### config.mk
export PLATFORM = asap7
export DESIGN_NAME = nor_bus_ctrl
export DESIGN_NICKNAME = d
export VERILOG_FILES = /design/src/rtl/nor_bus_ctrl.sv
export SDC_FILE = /design/constraint.sdc
export NUM_CORES = 1
export LEC_CHECK = 0
export ABC_AREA = 1
export BUFFER_PORTS_ARGS = -buffer_cell BUFx2_ASAP7_75t_R
export CAP_MARGIN = 0
export CELL_PAD_IN_SITES_DETAIL_PLACEMENT = 1
export CELL_PAD_IN_SITES_GLOBAL_PLACEMENT = 1
export CORE_MARGIN = 1
export CORE_UTILIZATION = 43
export CORNER = TC
export CTS_BUF_LIST = BUFx4_ASAP7_75t_R
export CTS_CLUSTER_DIAMETER = 40
export DETAILED_ROUTE_END_ITERATION = 8
export PLACE_DENSITY_LB_ADDON = 0.3
export RECOVER_POWER = 50
export SKIP_CTS_REPAIR_TIMING = 1
export SKIP_LAST_GASP = 1
export SYNTH_ARGS = -nofsm -noshare
export SYNTH_HDL_FRONTEND = slang
export SYNTH_SLANG_ARGS = --single-unit
### constraint.sdc
# times in ps, capacitances in fF
create_clock -name clk_i -period 500 [get_ports clk_i]
set_clock_uncertainty 20 [all_clocks]
set_input_delay 25 -clock clk_i [delete_from_list [all_inputs] [get_ports clk_i]]
set_output_delay 25 -clock clk_i [all_outputs]
set_load 0.5 [all_outputs]
### src/rtl/nor_bus_ctrl.sv
// nor_bus_ctrl: Wishbone-classic slave that turns single 16-bit requests into
// asynchronous NOR flash bus cycles with parameterised setup/pulse/hold/turn
// timing, and synchronises RY/BY# into a pollable ready bit.
module nor_bus_ctrl #(
  parameter  int unsigned RD_WAIT  = 6,
  parameter  int unsigned WR_SETUP = 2,
  parameter  int unsigned WR_PULSE = 3,
  parameter  int unsigned WR_HOLD  = 1,
  parameter  int unsigned TURN     = 2,
  localparam int unsigned AW       = 26,
  localparam int unsigned DW       = 16
) (
  input  logic          clk_i,
  input  logic          reset_ni,
  input  logic          wb_cyc_i,
  input  logic          wb_stb_i,
  input  logic          wb_we_i,
  input  logic [AW-1:0] wb_adr_i,
  input  logic [DW-1:0] wb_dat_i,
  output logic [DW-1:0] wb_dat_o,
  output logic          wb_ack_o,
  output logic [AW-1:0] nor_addr_o,
  input  logic [DW-1:0] nor_data_i,
  output logic [DW-1:0] nor_data_o,
  output logic          nor_data_oe,
  output logic          nor_ce_o,
  output logic          nor_oe_o,
  output logic          nor_we_o,
  input  logic          nor_ry_i,
  output logic          nor_ready_o
);

  localparam int unsigned CW = 8;

  // Counter load values: a phase of N cycles loads N-1; a zero setting acts as 1.
  localparam logic [CW-1:0] RD_LOAD   = CW'((RD_WAIT  == 0) ? 0 : RD_WAIT  - 1);
  localparam logic [CW-1:0] WS_LOAD   = CW'((WR_SETUP == 0) ? 0 : WR_SETUP - 1);
  localparam logic [CW-1:0] WP_LOAD   = CW'((WR_PULSE == 0) ? 0 : WR_PULSE - 1);
  localparam logic [CW-1:0] WH_LOAD   = CW'((WR_HOLD  == 0) ? 0 : WR_HOLD  - 1);
  localparam logic [CW-1:0] TURN_LOAD = CW'((TURN     == 0) ? 0 : TURN     - 1);

  typedef enum logic [2:0] {
    S_IDLE, S_RD, S_WR_SETUP, S_WR_PULSE, S_WR_HOLD, S_TURN
  } state_t;

  state_t          r_state, w_state_nxt;
  logic [CW-1:0]   r_cnt, w_cnt_nxt;
  logic            r_abort, w_abort_nxt;
  logic [AW-1:0]   r_addr, w_addr_nxt;
  logic [DW-1:0]   r_wdat, w_wdat_nxt;
  logic [DW-1:0]   r_rdat, w_rdat_nxt;
  logic            r_ack, w_ack_nxt;
  logic            r_ce_n, w_ce_n_nxt;
  logic            r_oe_n, w_oe_n_nxt;
  logic            r_we_n, w_we_n_nxt;
  logic            r_doe, w_doe_nxt;
  logic            r_ry_meta, r_ry_sync;
  logic            w_last;
  logic            w_abort_now;

  assign w_last      = (r_cnt == '0);
  // A transaction is abandoned once the master has dropped cyc at any point.
  assign w_abort_now = r_abort | ~wb_cyc_i;

  // State, counter and all bus-facing outputs are registered here.
  always_ff @(posedge clk_i) begin
    if (!reset_ni) begin
      r_state <= S_IDLE;
      r_cnt   <= '0;
      r_abort <= 1'b0;
      r_addr  <= '0;
      r_wdat  <= '0;
      r_rdat  <= '0;
      r_ack   <= 1'b0;
      r_ce_n  <= 1'b1;
      r_oe_n  <= 1'b1;
      r_we_n  <= 1'b1;
      r_doe   <= 1'b0;
    end else begin
      r_state <= w_state_nxt;
      r_cnt   <= w_cnt_nxt;
      r_abort <= w_abort_nxt;
      r_addr  <= w_addr_nxt;
      r_wdat  <= w_wdat_nxt;
      r_rdat  <= w_rdat_nxt;
      r_ack   <= w_ack_nxt;
      r_ce_n  <= w_ce_n_nxt;
      r_oe_n  <= w_oe_n_nxt;
      r_we_n  <= w_we_n_nxt;
      r_doe   <= w_doe_nxt;
    end
  end

  // Next state, phase counter and next strobe values (decoded from next state).
  always_comb begin
    w_state_nxt = r_state;
    w_cnt_nxt   = w_last ? '0 : r_cnt - CW'(1);
    w_abort_nxt = r_abort;
    w_addr_nxt  = r_addr;
    w_wdat_nxt  = r_wdat;
    w_rdat_nxt  = r_rdat;
    w_ack_nxt   = 1'b0;
    w_ce_n_nxt  = 1'b1;
    w_oe_n_nxt  = 1'b1;
    w_we_n_nxt  = 1'b1;
    w_doe_nxt   = 1'b0;

    case (r_state)
      S_IDLE: begin
        w_abort_nxt = 1'b0;
        if (wb_cyc_i && wb_stb_i) begin
          w_addr_nxt = wb_adr_i;
          if (wb_we_i) begin
            w_wdat_nxt  = wb_dat_i;
            w_state_nxt = S_WR_SETUP;
            w_cnt_nxt   = WS_LOAD;
          end else begin
            w_state_nxt = S_RD;
            w_cnt_nxt   = RD_LOAD;
          end
        end
      end
      S_RD: begin
        w_abort_nxt = w_abort_now;
        if (w_last) begin
          w_rdat_nxt  = nor_data_i;
          w_ack_nxt   = ~w_abort_now;
          w_state_nxt = S_TURN;
          w_cnt_nxt   = TURN_LOAD;
        end
      end
      S_WR_SETUP: begin
        w_abort_nxt = w_abort_now;
        if (w_last) begin
          w_state_nxt = S_WR_PULSE;
          w_cnt_nxt   = WP_LOAD;
        end
      end
      S_WR_PULSE: begin
        w_abort_nxt = w_abort_now;
        if (w_last) begin
          w_state_nxt = S_WR_HOLD;
          w_cnt_nxt   = WH_LOAD;
        end
      end
      S_WR_HOLD: begin
        w_abort_nxt = w_abort_now;
        if (w_last) begin
          w_ack_nxt   = ~w_abort_now;
          w_state_nxt = S_TURN;
          w_cnt_nxt   = TURN_LOAD;
        end
      end
      S_TURN: begin
        if (w_last) begin
          w_state_nxt = S_IDLE;
        end
      end
      default: begin
        w_state_nxt = S_IDLE;
        w_cnt_nxt   = '0;
      end
    endcase

    // OE# and WE# live in disjoint states, so they can never overlap, and DQ
    // is only driven in write states where OE# is high.
    case (w_state_nxt)
      S_RD: begin
        w_ce_n_nxt = 1'b0;
        w_oe_n_nxt = 1'b0;
      end
      S_WR_SETUP, S_WR_HOLD: begin
        w_ce_n_nxt = 1'b0;
        w_doe_nxt  = 1'b1;
      end
      S_WR_PULSE: begin
        w_ce_n_nxt = 1'b0;
        w_we_n_nxt = 1'b0;
        w_doe_nxt  = 1'b1;
      end
      default: ;
    endcase
  end

  // Two-flop synchroniser for the asynchronous RY/BY# pin.
  always_ff @(posedge clk_i) begin
    if (!reset_ni) begin
      r_ry_meta <= 1'b0;
      r_ry_sync <= 1'b0;
    end else begin
      r_ry_meta <= nor_ry_i;
      r_ry_sync <= r_ry_meta;
    end
  end

  assign wb_dat_o    = r_rdat;
  assign wb_ack_o    = r_ack;
  assign nor_addr_o  = r_addr;
  assign nor_data_o  = r_wdat;
  assign nor_data_oe = r_doe;
  assign nor_ce_o    = r_ce_n;
  assign nor_oe_o    = r_oe_n;
  assign nor_we_o    = r_we_n;
  assign nor_ready_o = r_ry_sync;

endmodule
==> metrics.txt, run 1 <==
status=complete, no violations; CTS Buf Count=9; Ant. Diodes=0; crit-path max FO=33; first-pass GRT wire length=1.71 mm; setup violators final=0; Post-Syn Instances=around 370; final wirelength=approximately 1.3 mm; row count=38; io pins=about 130; YS warnings=1; Int Power=423 uW; CP delay by family, top=simple AND/OR/NAND/NOR gates; Critical Path AT=410 ps; CP startpoint kind=flop; clock share of power=0.152; fmax=between 2000 and 3000 MHz; setup TNS=0 ps; HP Class=in -> reg; root buffer cell=BUFx4; most frequent cells in the layout=239 x BUFx2, 81 x INVx1, 77 x DFFHQNx1, 58 x OA211x2, 54 x NAND2x1; CP peak stage delay=88 ps; most common cell after layout, fill and taps aside=BUFx2; die height=between 10 and 15 um; sequential share of power=0.423; Maximum Capacitance Violations=0; vias in the first global route=around 3600; sw frac=0.369; antenna-violating nets left=0; Layout area overhead=39.2%; initial DRC count=between 90 and 100; area leader, netlist=DFFHQNx1; Psw=248 uW; Skew-Pair Late Insertion Delay=64 ps; Leak Pwr=0.0597 uW; top cells by area, synth=DFFHQNx1 47%, OA211x2 14%, NAND2x1 9.6%; 1st-pass router iterations=4; syn avg cell area=~0.13 um2; wire per inst=about 1.9 um; CTS tree=built; post-synth top area share=0.465; power per cell area=approximately 10000 mW/mm2; GP Congestion=~0.53; clk sinks=77; slew at the pin with the worst max-slew slack=192 ps; CTS HTree Levels=3; Tot GR Track Use=0.0817; Die X=~13 um; Post-DP HPWL=766 um; # port buffers=about 130; Synth Net Count=437; worst vdd ir=between 0.003 and 0.004 V; Critical Path RT=around 540 ps; Final period util=0.747; worst-path cell with the longest stage delay=DFFHQNx1; Total Power=roughly 670 uW; Synth Register Bits=a little under 80; worst path cell trace=AND3x1 > NAND2x2 > NOR2x1 > OA211x2; grt total ovfl=0; kind of critical path=reg -> reg; Fin Hold WS=approximately 4.0 ps; vias=around 4100; CP Buf/Inv Count=0; share of layout cells above drive strength 1=0.545; register area share after synthesis=0.465; Initial Util=0.447; largest net degree at the start of global routing=64; Final Max Slew Viols=0; post-synthesis instance area=slightly below 50 um2; Worst slew margin=0.398; Vias per Instance=between 6 and 7; Final #Nets=around 670; die area=between 150 and 200 um2; combinational fraction of design power=0.425; drt drc=0; Max Root-Sink Buffers=2; Setup crit end kind=flop; min cycle time layout=around 370 ps; unrepaired setup endpoints after global routing=no; Reg clk slew, reported paths=27 ps; Hold Vio Cnt, Final=0; post-synth cell types=30; core area=roughly 110 um2
registers in the layout (all words and copies together), names as in the netlist:
register     count
nor_oe_o         1
r_state          3
wb_dat_o        16
nor_ce_o         1
r_abort          1
r_cnt            8
r_ry_meta        1
nor_we_o         1
wb_ack_o         1
nor_data_o      16
nor_ready_o      1
nor_addr_o      26
nor_data_oe      1
metal layers:
| metal | vias to the layer above | track usage | wire length (um) |
|---|---|---|---|
| M6 | 0 | 0 | 0 |
| M1 | 1649 | - | - |
| M7 | - | 0 | 0 |
| M2 | 2188 | 0.182 | 475 |
| M5 | 0 | 0.0374 | 65 |
| M4 | 83 | 0.0269 | 88 |
| M3 | 210 | 0.155 | 689 |
final timing paths:
path                      from             end  slack [ps]  depth (start not counted)
setup reg to reg    r_state[0]   nor_data_o[3]         127                          4
setup / recovery    r_state[0]   nor_data_o[3]         127                          4
hold / removal    wb_adr_i[11]  nor_addr_o[11]           4                          4
hold reg to reg      r_ry_meta     nor_ready_o          30                          1
stage by stage:
stage	setup slack, ps	std cells	cell area, um2	util
after floorplan	213	373	48.2	-
after global placement	144	555	57.8	0.535
after detailed placement	138	555	57.8	0.535
after CTS	133	570	59.2	0.548
after global routing	113	681	67.2	0.622
final	127	681	67.2	0.622
worst reg2reg max path, stage by stage, from the launching register on:
cell and delay [ps]:
DFFHQNx1 88, AND3x1 43, NAND2x2 66, NOR2x1 93, OA211x2 57
layout make-up:
cell class	count	area [um2]
Clock buffer	9	0.919
Clock inverter	6	0.394
Fill cell	901	40.9
Inverter	81	3.54
Multi-Input combinational cell	192	20.1
Sequential cell	77	22.5
Tap cell	76	2.22
Timing Repair Buffer	240	17.6
logic make-up after synthesis:
group	synth area share
buffers and inverters	0.118
AOI/OAI and AO/OA	0.196
DFF	0.465
xor gates and xnor gates	0.00665
and+or+nand+nor	0.214
synth_stat cells (all sizes together):
library cell / n
INV: 81
DFFHQN: 77
OA211: 58
NAND2: 56
BUF: 23
OR3: 16
NOR2: 14
AND2: 7
AOI21: 7
OAI21: 7
AND3: 5
NAND3: 5
AO21: 3
OA21: 3
NOR3: 2
OR2: 2
AND4: 1
AND5: 1
AO22: 1
AOI211: 1
AOI221: 1
XNOR2: 1
XOR2: 1
power by group through the flow:
| stage | Clock [uW] | Combinational (uW) | Sequential (uW) |
|---|---|---|---|
| after floorplan | 0 | 230 | 283 |
| after global placement | 0 | 265 | 291 |
| after detailed placement | 0 | 269 | 292 |
| after CTS | 102 | 270 | 283 |
| after global routing | 108 | 301 | 287 |
| final | 102 | 285 | 284 |
No activity file was read; power rests on OpenSTA's default activity.
==> inputs of run 2 (changes only) <==
--- a/config.mk
+++ b/config.mk
@@ -5,13 +5,13 @@
 export SDC_FILE = /design/constraint.sdc
 export NUM_CORES = 1
 export LEC_CHECK = 0
-export ABC_AREA = 1
+export ABC_AREA = 0
 export BUFFER_PORTS_ARGS = -buffer_cell BUFx2_ASAP7_75t_R
 export CAP_MARGIN = 0
 export CELL_PAD_IN_SITES_DETAIL_PLACEMENT = 1
 export CELL_PAD_IN_SITES_GLOBAL_PLACEMENT = 1
 export CORE_MARGIN = 1
-export CORE_UTILIZATION = 43
+export CORE_UTILIZATION = 40
 export CORNER = TC
 export CTS_BUF_LIST = BUFx4_ASAP7_75t_R
 export CTS_CLUSTER_DIAMETER = 40
==> constraint.sdc (replaced) <==
# times in ps, capacitances in fF
create_clock -name clk_i -period 361 [get_ports clk_i]
set_clock_uncertainty 20 [all_clocks]
set_input_delay 18.05 -clock clk_i [delete_from_list [all_inputs] [get_ports clk_i]]
set_output_delay 18.05 -clock clk_i [all_outputs]
set_load 0.5 [all_outputs]
==> run 2 against run 1 <==
Against the previous run:
- the flow now finishes with violations (negative hold slack)
- cell count shrank 1.9%
- synthesized area shrank 2.2%
- wire length shrank 1.9%
- highest routed layer unchanged
- synthesized cell count shrank 4.3%
- utilization shrank 3.9 points
- sequential share of layout area grew 0.47 points
- die area grew 4.3%
- power grew 13%
- register-to-register slack lost 120 ps
- count of clock-buffer cells in the layout is the same
- largest power group is now sequential cells
- global-route usage shrank 0.38 points
==> metrics.txt, run 2 <==
post-synthesis instance area=approximately 47 um2; crit-path max FO=32; Synth Net Count=about 420; setup TNS=0 ps; post-synth cell types=30; adder-cell area share of the yosys netlist=0; Max Root-Sink Buffers=2; Hold Vio Cnt, Final=29; grt total ovfl=0; fmax=2850 MHz; Post-DP HPWL=793 um; Tot GR Track Use=0.0778; core area=114 um2; Synth Register Bits=77; area fraction in and, or, nand and nor cells after synthesis=0.117; Async SR Flop Fraction=0; top cells by count, synth=77 x DFFHQNx1, 71 x INVx1, 60 x OA211x2, 43 x AO21x1, 20 x NAND2x1; M2 WL=around 500 um; wire per inst=a little under 2 um; Skew-Pair Late Insertion Delay=about 64 ps; HP Class=in -> reg; Worst Hold Endpoint=nor_data_o[1]; Reg area=approximately 22 um2; Compound-Gate Fraction of Synth Area=0.280; failing checks=negative hold slack; post-synth top area share=0.476; # port buffers=approximately 130; Worst slew margin=0.581; Reg clk slew, reported paths=between 20 and 25 ps; largest family of logic cells by synthesized area=compound AO/OA/AOI/OAI gates; largest net degree at the start of global routing=54; Post-Syn Instances=around 360; row count=39; Final Max Slew Viols=0; Hold Startpoint=wb_dat_i[1]; vias in the first global route=approximately 3500; CTS Buf Count=9; io pins=~130; YS warnings=1; Critical Path RT=approximately 390 ps; xor/xnor cell area share of the yosys netlist=0.0102; Reg2Reg Depth=6; Fin Hold WS=-35.7 ps; top-count cell post-synth=DFFHQNx1; die height=12.9 um; final std cells w/o fill=668; 1st-pass router iterations=3; slew at the pin with the worst max-slew slack=roughly 130 ps; first-pass GRT wire length=1.66 mm; status=finished, violations left; CTS HTree Levels=3; Die X=around 13 um; reg-to-reg critical path startpoint=r_cnt[6]; Maximum Capacitance Violations=0; unrepaired setup endpoints after global routing=no; kind of critical path=reg -> reg; GP Congestion=approximately 0.54; CP startpoint kind=flop; top_reg_cell synth=DFFHQNx1; drt drc=0; Final #Nets=roughly 650; most frequent cells in the layout=240 x BUFx2, 77 x DFFHQNx1, 71 x INVx1, 60 x OA211x2, 43 x AO21x1; Vias per Instance=6.33; CTS tree=built; root buffer cell=BUFx4; Critical Path AT=383 ps; top cells by area, synth=DFFHQNx1 48%, OA211x2 15%, AO21x1 8.0%; area occupied by multi-input gates=approximately 19 um2; power per cell area=11500 mW/mm2; Setup crit end kind=flop; syn avg cell area=between 0.1 and 0.15 um2; Initial Util=0.415; antenna-violating nets left=0; WL M4=between 90 and 100 um; M3 wire length=around 630 um; most common cell after layout, fill and taps aside=BUFx2; vias=~4200; final wirelength=1.29 mm; reg2reg end=wb_dat_o[3]; min cycle time layout=~350 ps; Leak Pwr=between 0.06 and 0.07 uW; die area=165 um2; Ant. Diodes=0; register area share after synthesis=0.476; Hold Crit Depth=2; number of flip-flops under the largest register name=26; Layout area overhead=40.4%; area leader, netlist=DFFHQNx1; clk sinks=between 70 and 80; Final period util=0.972; setup violators final=0; worst vdd ir=around 0.0046 V; cell count after placement=about 540; share of layout cells above drive strength 1=0.595; initial DRC count=124; filler cell count=around 900; reg2reg setup slack=roughly 10 ps
## run 2: power breakdown
part	switching (uW)	internal (uW)	total, uW
clock	90.8	51.9	143
combinational	123	154	277
sequential	23.3	316	339
## run 2: how the worst max path moves through the flow
stage          startpoint           to  slack (ps)  cells past startpoint
2_1_floorplan    r_cnt[6]  wb_dat_o[5]          73                      6
5_1_grt          r_cnt[6]  wb_dat_o[3]           1                      6
6_report         r_cnt[6]  wb_dat_o[3]          10                      6
3_3_place_gp     r_cnt[6]  wb_dat_o[3]          39                      5
4_1_cts          r_cnt[6]  wb_dat_o[0]          32                      5
3_5_place_dp     r_cnt[6]  wb_dat_o[0]          33                      5
## run 2: kinds of logic (layout without fill, tap and decap cells)
kind of cell	after synthesis	after routing
AO/OA/AOI/OAI	123	123
XOR/XNOR	3	3
buffers and inverters	98	331
flip-flops	77	77
AND/OR/NAND/NOR	56	56
## run 2: through the flow
step	area [um2]	hold WS (ps)	setup slack, ps	utilization	total power [uW]
after floorplan	47.2	4.10	72.9	-	548
after global placement	56.6	21.6	39.4	0.498	593
after detailed placement	56.6	21.7	32.9	0.498	596
after CTS	58.0	-50.0	32.3	0.510	731
after global routing	66.2	-39.8	1.37	0.582	785
final	66.2	-35.7	10.0	0.582	758
## run 2: cell type report
type	count	area share
Clock inverter	7	0.00749
Timing Repair Buffer	244	0.269
Tap cell	78	0.0343
Sequential cell	77	0.339
Multi-Input combinational cell	182	0.289
Clock buffer	9	0.0139
Inverter	71	0.0469
## run 2: per-layer routing
| metal | GRT usage | share of wire |
|---|---|---|
| M6 | 0 | 0 |
| M7 | 0 | 0 |
| M3 | 0.140 | 0.48 |
| M5 | 0.0404 | 0.059 |
| M4 | 0.0271 | 0.070 |
| M2 | 0.178 | 0.39 |
## run 2: worst max-delay path: stages (launching register included)
cell      delay [ps]
DFFHQNx1          70
AND4x1            59
NAND3x2           20
OR3x2             87
NAND2x1           28
OA211x2           31
BUFx2             19
==> inputs of run 3 (changes only) <==
--- a/config.mk
+++ b/config.mk
@@ -5,7 +5,7 @@
 export SDC_FILE = /design/constraint.sdc
 export NUM_CORES = 1
 export LEC_CHECK = 0
-export ABC_AREA = 0
+export ABC_AREA = 1
 export BUFFER_PORTS_ARGS = -buffer_cell BUFx2_ASAP7_75t_R
 export CAP_MARGIN = 0
 export CELL_PAD_IN_SITES_DETAIL_PLACEMENT = 1
@@ -16,6 +16,7 @@
 export CTS_BUF_LIST = BUFx4_ASAP7_75t_R
 export CTS_CLUSTER_DIAMETER = 40
 export DETAILED_ROUTE_END_ITERATION = 8
+export GPL_ROUTABILITY_DRIVEN = 1
 export PLACE_DENSITY_LB_ADDON = 0.3
 export RECOVER_POWER = 50
 export SKIP_CTS_REPAIR_TIMING = 1
==> run 3 against run 2 <==
Against the previous run:
- the run still ends with negative hold slack unresolved
- critical path type unchanged
- design area grew 3.2%
- wire length increased by 0.23%
- die area grew 1.9%
- highest routed layer unchanged
- via count shrank 1.9%
- clock power is essentially flat
- power up 27%
- worst hold slack hardly changed
- register-to-register slack better by 15 ps
- critical endpoint is now nor_data_o[13]
==> metrics.txt, run 3 (synthesis results as in run 1) <==
Fin Hold WS=-35.7 ps; vias=4149; reg-to-reg critical path startpoint=r_state[1]; Worst Hold Endpoint=nor_addr_o[0]; min cycle time layout=approximately 340 ps; M3 wire length=678 um; power per cell area=14100 mW/mm2; Skew-Pair Late Insertion Delay=~63 ps; Final period util=0.929; die height=between 10 and 15 um; drt drc=0; Hold Crit Depth=2; CP Buf/Inv Count=0; worst-path cell with the longest stage delay=NOR2x1; vias in the first global route=3648; Worst slew margin=0.412; CTS HTree Levels=3; HP Class=in -> reg; failing checks=negative hold slack; CP peak stage delay=79 ps; Ant. Diodes=0; slew at the pin with the worst max-slew slack=~190 ps; antenna-violating nets left=0; Reg2Reg Depth=4; CP delay by family, top=simple AND/OR/NAND/NOR gates; Hold Startpoint=wb_adr_i[0]; WL M4=around 92 um; kind of critical path=reg -> reg; Critical Path AT=roughly 370 ps; Leak Pwr=~0.063 uW; M2 WL=approximately 450 um; Maximum Capacitance Violations=0; CP startpoint kind=flop; Final #Nets=676; grt total ovfl=0; number of flip-flops under the largest register name=26; CTS Buf Count=9; Layout area overhead=41.7%; reg2reg end=nor_data_o[13]; largest net degree at the start of global routing=between 60 and 70; core area=between 100 and 150 um2; CTS tree=built; wire per inst=roughly 1.9 um; Initial Util=0.410; 1st-pass router iterations=3; pre-CTS WS=roughly 56 ps; Max Root-Sink Buffers=2; share of layout cells above drive strength 1=0.556; setup violators final=0; io pins=about 130; Critical Path RT=between 300 and 400 ps; setup TNS=0 ps; worst vdd ir=between 0.006 and 0.007 V; crit-path max FO=16; first-pass GRT wire length=1.64 mm; Reg clk slew, reported paths=about 25 ps; die area=169 um2; worst path cell trace=AND3x1 > NAND2x1 > NOR2x1 > OA211x2; most frequent cells in the layout=247 x BUFx2, 80 x INVx1, 77 x DFFHQNx1, 58 x OA211x2, 54 x NAND2x1; fmax=2980 MHz; final wirelength=between 1 and 1.5 mm; # port buffers=between 100 and 150; row count=40; clk sinks=77; unrepaired setup endpoints after global routing=no; root buffer cell=BUFx4; reg2reg setup slack=between 20 and 30 ps; Setup WS post-layout=around 26 ps; Vias per Instance=~6; Setup crit end kind=flop; Tot GR Track Use=0.0756; Hold Vio Cnt, Final=25; Die X=around 13 um; most common cell after layout, fill and taps aside=BUFx2; initial DRC count=slightly below 100; Post-DP HPWL=just under 800 um; status=finished, violations left; Final Max Slew Viols=0; GP Congestion=between 0.5 and 0.6
run 3: where the power goes:
group          switching (uW)  leakage (uW)  internal (uW)
logic                     221        0.0441            208
registers                40.2        0.0171            348
clock network            90.3       0.00160           55.4
total                     352        0.0629            611
run 3: final cells by class:
| type | count | area [um2] |
|---|---|---|
| clock inverter | 6 | 0.408 |
| multi-input combinational | 192 | 20.1 |
| sequential | 77 | 22.5 |
| clock buffer | 10 | 1.02 |
| inverter | 81 | 3.56 |
| fill | 944 | 49.4 |
| timing repair buffer | 251 | 18.5 |
| tap | 80 | 2.33 |
run 3: per-layer routing:
layer	global-route usage	part of all wire	vias to the layer above
M1	-	-	1672
M2	0.157	0.35	2155
M3	0.148	0.52	227
M4	0.0290	0.071	95
M5	0.0371	0.058	0
M6	0	0	0
M7	0	0	-
run 3: worst max-delay path by stage:
| stage | startpoint | slack (ps) | endpoint | cells past startpoint |
|---|---|---|---|---|
| after floorplan | r_cnt[0] | 74 | wb_dat_o[10] | 7 |
| after global placement | r_cnt[0] | 62 | wb_dat_o[7] | 6 |
| after detailed placement | r_cnt[0] | 56 | wb_dat_o[9] | 7 |
| after CTS | r_cnt[0] | 52 | wb_dat_o[2] | 7 |
| after global routing | r_state[1] | 14 | nor_data_o[10] | 4 |
| final | r_state[1] | 26 | nor_data_o[13] | 4 |
run 3: per-stage QoR:
stage | util | instances | area, um2 | total power, uW
2_1_floorplan | - | 373 | 48.2 | 709
3_3_place_gp | 0.496 | 563 | 58.4 | 777
3_5_place_dp | 0.496 | 563 | 58.4 | 784
4_1_cts | 0.508 | 579 | 59.9 | 921
5_1_grt | 0.580 | 697 | 68.4 | 1000
6_report | 0.580 | 697 | 68.4 | 963
